<file path="src/rtl/if_fetch_unit.sv">
// Instruction fetch stage: owns the PC and runs a single-outstanding request/response
// exchange with instruction memory, presenting instr / PC+4 / valid to IF/ID.
module if_fetch_unit #(
  parameter int unsigned      WIDTH    = 32,
  parameter logic [WIDTH-1:0] RESET_PC = '0
) (
  input  logic             clk_i,
  input  logic             reset_i,
  input  logic             stall_i,
  input  logic             redirect_i,
  input  logic [WIDTH-1:0] redirect_pc_i,
  output logic             imem_req_o,
  output logic [WIDTH-1:0] imem_addr_o,
  input  logic             imem_ready_i,
  input  logic             imem_rvalid_i,
  input  logic [WIDTH-1:0] imem_rdata_i,
  output logic [WIDTH-1:0] instr_if32,
  output logic [WIDTH-1:0] pc_plus4_if32,
  output logic             valid_if_o,
  output logic [1:0]       state_dbg_o
);

  // Handshake: a request is taken when imem_req_o && imem_ready_i at a rising edge;
  // exactly one imem_rvalid_i pulse answers it, and only a WAIT-state pulse is observed.
  typedef enum logic [1:0] {
    S_REQ  = 2'd0,
    S_WAIT = 2'd1,
    S_DONE = 2'd2
  } state_t;

  state_t           r_state;
  logic [WIDTH-1:0] r_pc;
  logic [WIDTH-1:0] r_hold;
  logic             r_discard;

  logic [WIDTH-1:0] w_target;
  logic [WIDTH-1:0] w_pc_plus4;

  assign w_target   = redirect_pc_i & ~(WIDTH'(3));
  assign w_pc_plus4 = r_pc + WIDTH'(4);

  assign imem_req_o    = (r_state == S_REQ);
  assign imem_addr_o   = r_pc;
  assign valid_if_o    = (r_state == S_DONE);
  assign instr_if32    = valid_if_o ? r_hold : '0;
  assign pc_plus4_if32 = w_pc_plus4;
  assign state_dbg_o   = r_state;

  always_ff @(posedge clk_i or posedge reset_i) begin
    if (reset_i) begin
      r_state   <= S_REQ;
      r_pc      <= RESET_PC;
      r_hold    <= '0;
      r_discard <= 1'b0;
    end else begin
      case (r_state)
        S_REQ: begin
          if (redirect_i)        r_pc    <= w_target;
          else if (imem_ready_i) r_state <= S_WAIT;
        end
        S_WAIT: begin
          // The in-flight response belongs to the old PC: drop it when it lands.
          if (redirect_i) begin
            r_pc <= w_target;
            if (imem_rvalid_i) begin
              r_discard <= 1'b0;
              r_state   <= S_REQ;
            end else begin
              r_discard <= 1'b1;
            end
          end else if (imem_rvalid_i) begin
            if (r_discard) begin
              r_discard <= 1'b0;
              r_state   <= S_REQ;
            end else begin
              r_hold  <= imem_rdata_i;
              r_state <= S_DONE;
            end
          end
        end
        S_DONE: begin
          if (redirect_i) begin
            r_pc    <= w_target;
            r_state <= S_REQ;
          end else if (!stall_i) begin
            r_pc    <= w_pc_plus4;
            r_state <= S_REQ;
          end
        end
        default: r_state <= S_REQ;
      endcase
    end
  end

endmodule

</file>
<file path="config.mk">
export PLATFORM = asap7
export DESIGN_NAME = if_fetch_unit
export DESIGN_NICKNAME = d
export VERILOG_FILES = /design/src/rtl/if_fetch_unit.sv
export SDC_FILE = /design/constraint.sdc
export NUM_CORES = 1
export LEC_CHECK = 0
export BUFFER_PORTS_ARGS = -buffer_cell BUFx2_ASAP7_75t_R
export CAP_MARGIN = 10
export CORE_ASPECT_RATIO = 0.5
export CORE_MARGIN = 0.5
export CORE_UTILIZATION = 45
export CORNER = WC
export DETAILED_ROUTE_END_ITERATION = 10
export PLACE_DENSITY = 0.7
export RECOVER_POWER = 25
export SYNTH_ARGS = -nofsm -noshare
export SYNTH_HDL_FRONTEND = slang
export SYNTH_SLANG_ARGS = --single-unit
</file>
<file path="constraint.sdc">
# times in ps, capacitances in fF
create_clock -name clk_i -period 1030 [get_ports clk_i]
set_clock_uncertainty 10 [all_clocks]
set_input_delay 309 -clock clk_i [delete_from_list [all_inputs] [get_ports clk_i]]
set_output_delay 309 -clock clk_i [all_outputs]
set_load 2 [all_outputs]
</file>
== Word level (Yosys, flattened, before mapping) ==
Index checks and enable logic that the tools add are counted.
Word-level totals
  output and inout bits: 100
  flip-flop bits (word level): 67
  input bits: 70
  word-level logic and storage cells: 39
Cells by class
  mux-type cells: 17
  reduce and logical (&&, ||, !) cells: 8
  eq/ne operators: 7
  $add $sub $neg: 1
  bitwise operators: 2
Operators with widths (count)
  2-to-1 mux 32 bit: 4
  one-hot mux 32 bit (2 select lines): 1
  adder 32 x 3 -> 32 bit (second input constant): 1
  2-to-1 mux 2 bit: 8
  AND reduction 4 bit: 2
  one-hot mux 2 bit (3 select lines): 1
  inequality test 2 x 1 -> 1 bit (second input constant): 2
  inequality test 2 bit (second input constant): 2
  nonzero test 2 bit: 2
  2-to-1 mux 1 bit: 3
  inequality test 3 bit (second input constant): 1
  AND reduction 3 bit: 1
  equality test 2 x 1 -> 1 bit (second input constant): 1
  equality test 2 bit (second input constant): 1
  zero test 2 bit: 1
  inverter 1 bit: 2
  AND reduction 2 bit: 1
  OR reduction 2 bit: 1

== Logic depth before layout (Yosys ltp) ==
Gate-level depths: netlist of the first run.
  word-level depth: 4
  depth in mapped cells: 8
  depth with buffers taken out: 5

== Worst setup path before layout of the first run ==
No wires, ideal clock.
  kind: flip-flop to output port
  start point: reg r_pc[2] (netlist: imem_addr_o[2])
  end point: out pc_plus4_if32[31]
  data arrival time: 462.5 ps
  buffers on the path: 2
  data required time: 711.0 ps
  setup slack: 248.5 ps
  stages on the path, launching flop included: 8
  cell sequence: DFFASRHQNx1 BUFx6f OR4x1 BUFx3 OR3x1 OR4x2 NOR2x1 XNOR2x2
Between the ends
  word-level cells in the longest chain between the ends: 1
Ends and longest elaborated chain
  start, declared: line 32  | logic [WIDTH-1:0] r_pc;
  start signal, assigned: line 58  | if (redirect_i) r_pc <= w_target;
  start signal, assigned: line 64  | r_pc <= w_target;
  start signal, assigned: line 83  | r_pc <= w_target;
  adder 32 x 3 -> 32 bit: line 40  | assign w_pc_plus4 = r_pc + WIDTH'(4);
  end, declared: line 18  | output logic [WIDTH-1:0] pc_plus4_if32,
No other way between the ends.

== Worst setup path after layout of the first run ==
  start point: reg r_pc[2] (netlist: imem_addr_o[2])
  end point: out pc_plus4_if32[24]
Same word-level chain as after synthesis.

==> results of run 1 <==
cell usage after synthesis, drive strengths merged, types with 3 or more instances:
master | number | area, um^2
AND2 | 9 | 0.787
AND3 | 10 | 0.875
AO21 | 20 | 1.75
AO22 | 15 | 1.97
AO32 | 4 | 0.467
AOI21 | 3 | 0.350
BUF | 41 | 3.25
DFFASRHQN | 65 | 24.6
INV | 45 | 1.97
NAND2 | 44 | 3.85
NOR2 | 46 | 4.02
OA21 | 49 | 5.00
OA211 | 6 | 0.700
OAI21 | 5 | 0.583
OAI22 | 8 | 1.17
OR2 | 6 | 0.554
OR3 | 26 | 2.27
OR4 | 11 | 1.18
OR5 | 6 | 0.714
XNOR2 | 25 | 4.01
tightest hold or removal path, cell delays in order (launching register included):
cell and delay, ps:
DFFASRHQNx1 91, NAND2x1 17, OA21x2 24
sequential cells by signal, summed over array words and instances (netlist names):
register and flops:
r_discard 1, r_hold 32, imem_addr_o 30, state_dbg_o 2
cell type report:
type | instances | area [um^2] | share of cell area [%]
clock buffers | 11 | 1.27 | 1.64
clock inverters | 5 | 0.467 | 0.603
inverters | 45 | 1.97 | 2.54
multi-input cells | 303 | 31.8 | 41.1
flip-flops and latches | 65 | 24.6 | 31.9
well taps | 60 | 1.75 | 2.26
tie cells | 69 | 3.02 | 3.90
repair buffers | 170 | 12.4 | 16.1
stage by stage:
step	hold slack (ps)	cell area, um^2	worst slack, ps	cells
finish	95.8	77.4	64.2	728
floorplan	91.0	64.7	248	523
global route	97.2	77.4	37.6	728
global placement	95.4	75.7	172	712
CTS	96.0	77.4	63.3	728
detailed placement	96.2	75.7	172	712
logic make-up after synthesis:
| logic type | Yosys count |
|---|---|
| xor+xnor | 26 |
| simple gates | 162 |
| other cells | 2 |
| buf+inv | 86 |
| compound gates | 115 |
| flops | 65 |
worst max-delay path by stage:
stage / to / slack, ps / cells past startpoint
after floorplan: pc_plus4_if32[31] / 248 / 7
final: pc_plus4_if32[24] / 64 / 6
after CTS: pc_plus4_if32[24] / 63 / 6
after global placement: pc_plus4_if32[24] / 172 / 6
after detailed placement: pc_plus4_if32[24] / 172 / 6
after global routing: pc_plus4_if32[24] / 38 / 6
metal layers:
metal  routed length, um  share of wire [%]  vias up  GRT usage, %
M7                     0                  0        -             0
M4                   139                 11      101          3.45
M2                   516                 39     2551          24.1
M1                     -                  -     1867             -
M5                    64                4.9        2          3.33
M3                   587                 45      330          18.1
M6                     0                  0        0             0
power by group through the flow:
stage | Combinational, W | Sequential, W | Clock, W
finish | 0.0000783 | 0.000101 | 0.0000421
global route | 0.0000821 | 0.000102 | 0.0000451
CTS | 0.0000786 | 0.000101 | 0.0000431
detailed placement | 0.0000781 | 0.000102 | 0
global placement | 0.0000775 | 0.000102 | 0
floorplan | 0.0000626 | 0.0000995 | 0
==> key figures, run 1 <==
Run status
  – Status: complete, but fails checks
  – Failing checks: slew limit

Power
  – Power Dens Cells: 2860 nW/um^2
  – VDD IR max: just under 2 mV
  – Net load switching power: between 0.00007 and 0.00008 W
  – Pint: between 0.0001 and 0.00015 W
  – Leak Pwr: around 770 nW
  – Tot Pwr: roughly 0.00022 W
  – Flop pwr share: a little under half
  – Comb pwr share: between 30 and 40%
  – Clk pwr share: 19.0%
  – Net Sw Frac: between 30% and 40%

Route
  – Drt drc: 0
  – Routed Antenna Nets: 0
  – DR iter-0 viols: 95
  – DR vias: between 4000 and 5000
  – Post-Route WL: 1.31 mm
  – Per-cell routed wire length: 1.80 um
  – First-pass DRT Iterations: 3
  – Via density: around 6.7

Critical path
  – Reg2reg setup slack: 447 ps
  – CP Data Required Time: 711 ps
  – Crit. End Element: primary output
  – Reg-to-Reg End: imem_addr_o[24]
  – Top delay family on crit path: simple AND/OR/NAND/NOR gates
  – Max FO, Critical Path: 17
  – Critical path's slowest cell: DFFASRHQNx1
  – Buf+Inv Stages, Crit Path: 1
  – FF-to-FF path depth: 5
  – CP startpoint kind: register
  – CP Launch Point: imem_addr_o[2]
  – Most used cell, CP: OR3x1
  – Reg-to-Reg Start: imem_addr_o[2]
  – Critical Path AT: between 600 and 700 ps
  – Critical-path cell list: OR5x1 > OR3x1 > OR3x1 > NOR2x1 > XNOR2x2 > BUFx2
  – Crit path kind: reg2out
  – Worst path max stage delay: approximately 140 ps

STA
  – # setup viols final: 0
  – Worst rel slew slack: -5.95%
  – Unrepaired setup endpoints after global routing: no
  – Fmax: roughly 1000 MHz
  – Post-route minimum period: just under 1000 ps
  – Final Hold Fails: 0
  – Max-slew violations: 27
  – Slew @ Worst Pin: about 340 ps
  – Setup TNS: 0 ps
  – Crit share post-route: 93.8%

Synth
  – Syn_area_per_cell: approximately 0.14 um^2
  – Ys flop type: DFFASRHQNx1
  – Post-synthesis simple-gate area fraction: between 20% and 30%
  – Adder-Cell Fraction of Synth Area: 0%
  – Compound-Gate Fraction of Synth Area: just over 20%
  – Synth Instances: between 400 and 500
  – Ys async rst share: 100%
  – Synthesized area: about 62 um^2
  – Register area share after synthesis: around 40%
  – Area share of xor/xnor cells in the synthesized design: under 10%
  – #FFs+latches synth: between 60 and 70
  – Main combinational cell family by area after synthesis: simple AND/OR/NAND/NOR gates
  – Syn. warnings: 1
  – Cell variety after synth: 35

CTS
  – H-tree level count: 3
  – Hold Buf Count CTS: 0
  – Clock latency at the later pin of the worst-skew pair: approximately 91 ps
  – Post-CTS sizing: 0
  – Setup Buffers After CTS: 0
  – CTS tree: done
  – Clock root buffer: BUFx4
  – CTS buffer count: 9
  – CTS sink count: 65
  – Clock transition at path regs: approximately 34 ps
  – Longest Clk Path Bufs: 2

Place
  – Port Buffer Count: approximately 160
  – GP Congestion: ~0.56
  – Post-DP HPWL: ~940 um

Hold path
  – Worst hold path type: reg2reg
  – Hold path startpoint: r_hold[2]
  – Worst Hold Depth: 2
  – Hold Path End: r_hold[2]

Run
  – Max Cap Viol: 0

Global route
  – First-pass GRT wire length: between 2 and 2.5 mm
  – Largest net degree at the start of global routing: 47
  – Vias in the first global route: about 4600
  – GRT Overall Usage: roughly a tenth
  – Total grt overflow: 0

Floorplanning
  – I/O pin cnt: 170
  – Core ar.: about 130 um^2
  – Row count: 30
  – Initial Util: a little under half
  – Die area: approximately 160 um^2
  – Die W: 17.6 um
  – Die Ht: between 9 and 10 um

Layout
  – Most common cell after layout, fill and taps aside: BUFx2
  – FILL cells: approximately 760
  – Nets: about 730
  – Most frequent cells in the layout: 167 x BUFx2, 65 x DFFASRHQNx1, 65 x TIEHIx1
  – Fraction of layout instances using a drive strength above 1: 43.1%
  – Core Util, Final: around 58%
  – Antenna Cells: 0
  – Area growth, synth to finish: 25.3%
(Power assumes the default switching activity.)
==> run 2: changes to the inputs <==
--- a/config.mk
+++ b/config.mk
@@ -12,7 +12,7 @@
 export CORE_UTILIZATION = 45
 export CORNER = WC
 export DETAILED_ROUTE_END_ITERATION = 10
-export PLACE_DENSITY = 0.7
+export PLACE_DENSITY = 0.73
 export RECOVER_POWER = 25
 export SYNTH_ARGS = -nofsm -noshare
 export SYNTH_HDL_FRONTEND = slang
--- a/constraint.sdc
+++ b/constraint.sdc
@@ -3,4 +3,4 @@
 set_clock_uncertainty 10 [all_clocks]
 set_input_delay 309 -clock clk_i [delete_from_list [all_inputs] [get_ports clk_i]]
 set_output_delay 309 -clock clk_i [all_outputs]
-set_load 2 [all_outputs]
+set_load 1 [all_outputs]
==> run 2 against run 1 <==
The run still ends with slew limit unresolved. Final cell count down 0.14%. Clock power about the same. Critical endpoint unchanged. Critical path depth unchanged. Sequential power about the same. Sequential share of layout area down 0.15 points. Die area unchanged. Maximum frequency up 0.81%. Sequential cell count unchanged. Critical path type unchanged. Count of clock-buffer cells in the layout down 1. Largest cell class unchanged. Via count up 2.4%. Non-clock buffer count down 1.
==> key figures, run 2 (same netlist as run 1, synthesis figures left out) <==
Layout
  – FILL cells: ~770
  – Antenna Cells: 0
  – Fraction of layout instances using a drive strength above 1: a little over two fifths
  – Largest register FFs: 32
  – Nets: 732
  – Area growth, synth to finish: 25.8%
  – Most common cell after layout, fill and taps aside: BUFx2
  – Core Util, Final: about three fifths
  – Most frequent cells in the layout: 166 x BUFx2, 65 x DFFASRHQNx1, 65 x TIEHIx1
  – Top reg by flops: r_hold

Critical path
  – Crit. End Element: primary output
  – Crit path kind: reg2out
  – CP Data Required Time: 711 ps
  – Max FO, Critical Path: 17
  – Critical path's slowest cell: DFFASRHQNx1
  – CP startpoint kind: register
  – Top delay family on crit path: simple AND/OR/NAND/NOR gates
  – Critical Path AT: 639 ps
  – Buf+Inv Stages, Crit Path: 1
  – FF-to-FF path depth: 5
  – Most used cell, CP: OR3x1
  – Crit path depth: 6
  – Critical-path cell list: OR5x1 > OR3x1 > OR3x1 > NOR2x1 > XNOR2x2 > BUFx2
  – Worst path max stage delay: around 140 ps

CTS
  – Setup Buffers After CTS: 0
  – CTS buffer count: 9
  – Longest Clk Path Bufs: 2
  – Post-CTS sizing: 0
  – Clock transition at path regs: about 38 ps
  – CTS tree: done
  – H-tree level count: 3
  – Hold Buf Count CTS: 0
  – Clock latency at the later pin of the worst-skew pair: around 92 ps
  – Clock root buffer: BUFx4
  – CTS sink count: between 60 and 70

Global route
  – Vias in the first global route: around 4600
  – Total grt overflow: 0
  – Largest net degree at the start of global routing: 52
  – First-pass GRT wire length: 2.02 mm
  – GRT Overall Usage: a little under a tenth

STA
  – Unrepaired setup endpoints after global routing: no
  – Setup TNS: 0 ps
  – Slew @ Worst Pin: between 500 and 600 ps
  – Post-route minimum period: about 960 ps
  – Fmax: between 1000 and 1500 MHz
  – Final Hold Fails: 0
  – # setup viols final: 0
  – Crit share post-route: ~93%
  – Max-slew violations: 39
  – Worst rel slew slack: -60.2%

Run
  – Max Cap Viol: 0

Hold path
  – Worst Hold Depth: 2
  – Worst hold path type: reg2reg

Power
  – Tot Pwr: 0.000217 W
  – Power Dens Cells: 2790 nW/um^2
  – Leak Pwr: a little under 800 nW
  – VDD IR max: between 1.5 and 2 mV

Floorplanning
  – Core ar.: 134 um^2
  – Row count: 30
  – I/O pin cnt: 170
  – Die Ht: 9.28 um
  – Die area: between 150 and 200 um^2
  – Die W: 17.6 um
  – Initial Util: between 40% and 50%

Place
  – GP Congestion: about 0.55
  – Post-DP HPWL: a little over 900 um
  – Port Buffer Count: between 150 and 200

Route
  – First-pass DRT Iterations: 3
  – Drt drc: 0
  – DR iter-0 viols: 99
  – Per-cell routed wire length: 1.75 um
  – M4 wire len: 125 um
  – M2 wire length: 491 um
  – Post-Route WL: ~1.3 mm
  – Via density: 6.83
  – WL M3: slightly below 600 um
  – Routed Antenna Nets: 0
  – DR vias: approximately 5000

Run status
  – Failing checks: slew limit
  – Status: complete, but fails checks
==> run 2: cell types whose count changed in the layout (fill, tap and decap cells not counted) <==
cell,delta
BUFx8,-2
INVx6,-2
BUFx2,-1
BUFx10,+1
CKINVDCx5p33,+2
INVx4,+1
BUFx6f,+1
INVx3,-1
BUFx3,-1
INVx5,+1
==> run 2: final timing paths <==
path                           startpoint                end  slack (ps)
max                        imem_addr_o[2]  pc_plus4_if32[24]          72
min in group asynchronous         reset_i     imem_addr_o[7]         345
max in group asynchronous         reset_i         r_hold[15]         398
min                             r_hold[2]          r_hold[2]          95
max reg2reg                imem_addr_o[2]    imem_addr_o[24]         453
min reg2reg                     r_hold[2]          r_hold[2]          95
==> run 2: routing by layer <==
metal	part of all wire [%]	track usage (%)	up-vias
M5	5.0	3.38	2
M3	46	18.5	340
M6	0	0	0
M1	-	-	1865
M2	39	21.6	2657
M4	9.8	3.28	101
M7	0	0	-
==> run 2: worst reg2reg max path, stage by stage, from the launching register on <==
cell and delay, ps:
DFFASRHQNx1 142, OR5x1 79, OR3x1 117, OR3x1 91
OR5x1 76, OA211x2 56
==> run 2: final cells by class <==
type	count	area [um^2]	share of cell area, %
clock buffer	10	1.12	1.44
clock inverter	6	0.991	1.28
inverter	45	1.97	2.53
multi-input combinational	303	31.8	40.9
sequential	65	24.6	31.7
tap	60	1.75	2.25
tie	69	3.02	3.88
timing repair buffer	169	12.4	16.0
==> run 2: where the power goes <==
group | leakage [nW] | internal [W] | switching, W
sequential | 167 | 0.0000822 | 0.0000180
clock | 28.5 | 0.0000182 | 0.0000241
combinational | 576 | 0.0000443 | 0.0000292
total | 772 | 0.000145 | 0.0000712
==> run 2: stage by stage <==
step | hold slack (ps) | instance area, um^2 | setup slack [ps] | std cells
final | 95.2 | 77.7 | 72.0 | 727
after global routing | 97.4 | 77.7 | 50.9 | 727
after CTS | 95.8 | 77.8 | 74.4 | 727
after detailed placement | 96.3 | 75.6 | 179 | 711
after global placement | 95.5 | 75.6 | 181 | 711
after floorplan | 91.0 | 64.7 | 260 | 523
==> run 3: changes to the inputs <==
==> constraint.sdc (replaced) <==
# times in ps, capacitances in fF
create_clock -name clk_i -period 950 [get_ports clk_i]
set_clock_uncertainty 10 [all_clocks]
set_input_delay 285 -clock clk_i [delete_from_list [all_inputs] [get_ports clk_i]]
set_output_delay 285 -clock clk_i [all_outputs]
set_load 1 [all_outputs]
==> run 3 against run 2 <==
The flow still finishes with violations (slew limit). Largest cell class unchanged. Sequential share of layout area rose by 0.11 points. Utilization fell by 0.21 points. Via count is 0.20% higher. Sequential cell count did not move. Power rose by 8.9%. Global-route usage is 0.23 points higher. Critical endpoint is now pc_plus4_if32[18]. Design area fell by 0.36%. Non-clock buffer count grew 2. Critical path depth unchanged. Count of clock-buffer cells in the layout rose by 1.
==> key figures, run 3 (same netlist as run 1, synthesis figures left out) <==
Hold path
  – Hold path startpoint: r_hold[30]
  – Worst hold path type: reg2reg
  – Hold Path End: r_hold[30]
  – Worst Hold Depth: 2

Power
  – Flop pwr share: around 46%
  – Clk pwr share: around a fifth
  – Net load switching power: approximately 0.000076 W
  – Leak Pwr: 773 nW
  – Comb pwr share: roughly 34%
  – VDD IR max: 1.52 mV
  – Pint: about 0.00016 W
  – Power Dens Cells: 3050 nW/um^2
  – Net Sw Frac: between 30% and 40%

Critical path
  – Worst path max stage delay: 141 ps
  – Reg2reg setup slack: a little under 400 ps
  – Most used cell, CP: BUFx2
  – Crit. End Element: primary output
  – Crit path kind: reg2out
  – Max FO, Critical Path: 9
  – CP Data Required Time: 655 ps
  – Reg-to-Reg Start: imem_addr_o[2]
  – Critical path's slowest cell: DFFASRHQNx1
  – FF-to-FF path depth: 6
  – Critical-path cell list: OR5x1 > OR3x1 > BUFx2 > OR4x2 > XNOR2x2 > BUFx2
  – Reg-to-Reg End: imem_addr_o[18]
  – CP startpoint kind: register
  – Critical Path AT: 622 ps

STA
  – Worst rel slew slack: -78.8%
  – Setup TNS: 0 ps
  – # setup viols final: 0
  – Setup ws final: about 33 ps
  – Post-route minimum period: 917 ps
  – Max-slew violations: 45
  – Unrepaired setup endpoints after global routing: no
  – Fmax: approximately 1100 MHz
  – Slew @ Worst Pin: about 570 ps
  – Crit share post-route: 96.6%
  – Final Hold Fails: 0

Global route
  – Largest net degree at the start of global routing: 47
  – Total grt overflow: 0
  – First-pass GRT wire length: ~2 mm
  – GRT Overall Usage: under 10%
  – Vias in the first global route: between 4000 and 5000

Layout
  – Fraction of layout instances using a drive strength above 1: about 43%
  – Largest register FFs: 32
  – FILL cells: between 700 and 800
  – Top reg by flops: r_hold
  – Most frequent cells in the layout: 168 x BUFx2, 65 x DFFASRHQNx1, 65 x TIEHIx1
  – Antenna Cells: 0
  – Most common cell after layout, fill and taps aside: BUFx2
  – Nets: ~730
  – Area growth, synth to finish: 25.4%
  – Core Util, Final: 57.9%

Place
  – Post-DP HPWL: 938 um
  – Dpl ws: between 100 and 150 ps
  – GP Congestion: around 0.56
  – Port Buffer Count: ~160

Route
  – First-pass DRT Iterations: 2
  – DR vias: approximately 5000
  – Via density: approximately 6.8
  – Routed Antenna Nets: 0
  – Drt drc: 0
  – Per-cell routed wire length: around 1.8 um
  – Post-Route WL: 1.30 mm
  – DR iter-0 viols: just over 70

CTS
  – CTS tree: done
  – Clock latency at the later pin of the worst-skew pair: 91 ps
  – Clock transition at path regs: around 35 ps
  – Hold Buf Count CTS: 0
  – Longest Clk Path Bufs: 2
  – CTS buffer count: 9
  – Setup Buffers After CTS: 0
  – CTS sink count: 65
  – Post-CTS sizing: 0
  – Clock root buffer: BUFx4
  – H-tree level count: 3

Floorplanning
  – Die area: 163 um^2
  – I/O pin cnt: 170
  – Row count: 30
  – Die Ht: slightly above 9 um
  – Core ar.: roughly 130 um^2
  – Initial Util: ~46%
  – Die W: 17.6 um

Run
  – Max Cap Viol: 0

Run status
  – Status: complete, but fails checks
  – Failing checks: slew limit
==> run 3: cell types whose count changed in the layout (fill, tap and decap cells not counted), sizes merged <==
cell     change
BUF          +3
CKINVDC      -2
INV          +1
==> run 3: critical path, delay by kind of cell (launching register included) <==
kind / cells / cell delay (ps)
flops: 1 / 141
xor+xnor: 1 / 48
buf+inv: 2 / 95
simple gates: 3 / 244
==> run 3: layer usage <==
layer	vias to the layer above	track usage (%)	wire length (um)
M2	2653	22.9	511
M6	0	0	0
M3	342	18.6	608
M1	1869	-	-
M7	-	0	0
M4	111	3.16	117
M5	0	3.33	65
==> run 3: stage by stage <==
stage	area, um^2	cells	total power, W	hold WS (ps)
2_1_floorplan	64.7	523	0.000171	91.0
3_3_place_gp	75.7	713	0.000189	95.5
3_5_place_dp	75.7	713	0.000191	96.2
4_1_cts	77.5	729	0.000237	95.8
5_1_grt	77.4	729	0.000245	98.3
6_report	77.4	729	0.000236	95.7
==> run 3: worst max path at each step <==
stage,from,end,slack [ps],depth (start not counted)
after floorplan,imem_addr_o[16],pc_plus4_if32[31],204,5
after global placement,imem_addr_o[2],pc_plus4_if32[18],138,6
after detailed placement,imem_addr_o[2],pc_plus4_if32[18],136,6
after CTS,imem_addr_o[2],pc_plus4_if32[18],29,6
after global routing,imem_addr_o[2],pc_plus4_if32[18],11,6
final,imem_addr_o[2],pc_plus4_if32[18],33,6
==> run 3: area by class of cell <==
type | instances | area [um^2] | area share [%]
tie cells | 69 | 3.02 | 3.90
multi-input cells | 303 | 31.8 | 41.1
clock inverters | 5 | 0.452 | 0.584
inverters | 45 | 1.97 | 2.54
flip-flops and latches | 65 | 24.6 | 31.8
clock buffers | 11 | 1.30 | 1.68
repair buffers | 171 | 12.5 | 16.2
well taps | 60 | 1.75 | 2.26
==> run 3: power by group through the flow <==
stage | clock network [W] | logic [W] | registers (W)
final | 0.0000465 | 0.0000804 | 0.000109
after global routing | 0.0000493 | 0.0000845 | 0.000111
after CTS | 0.0000471 | 0.0000807 | 0.000109
after detailed placement | 0 | 0.0000802 | 0.000111
after global placement | 0 | 0.0000793 | 0.000110
after floorplan | 0 | 0.0000634 | 0.000108
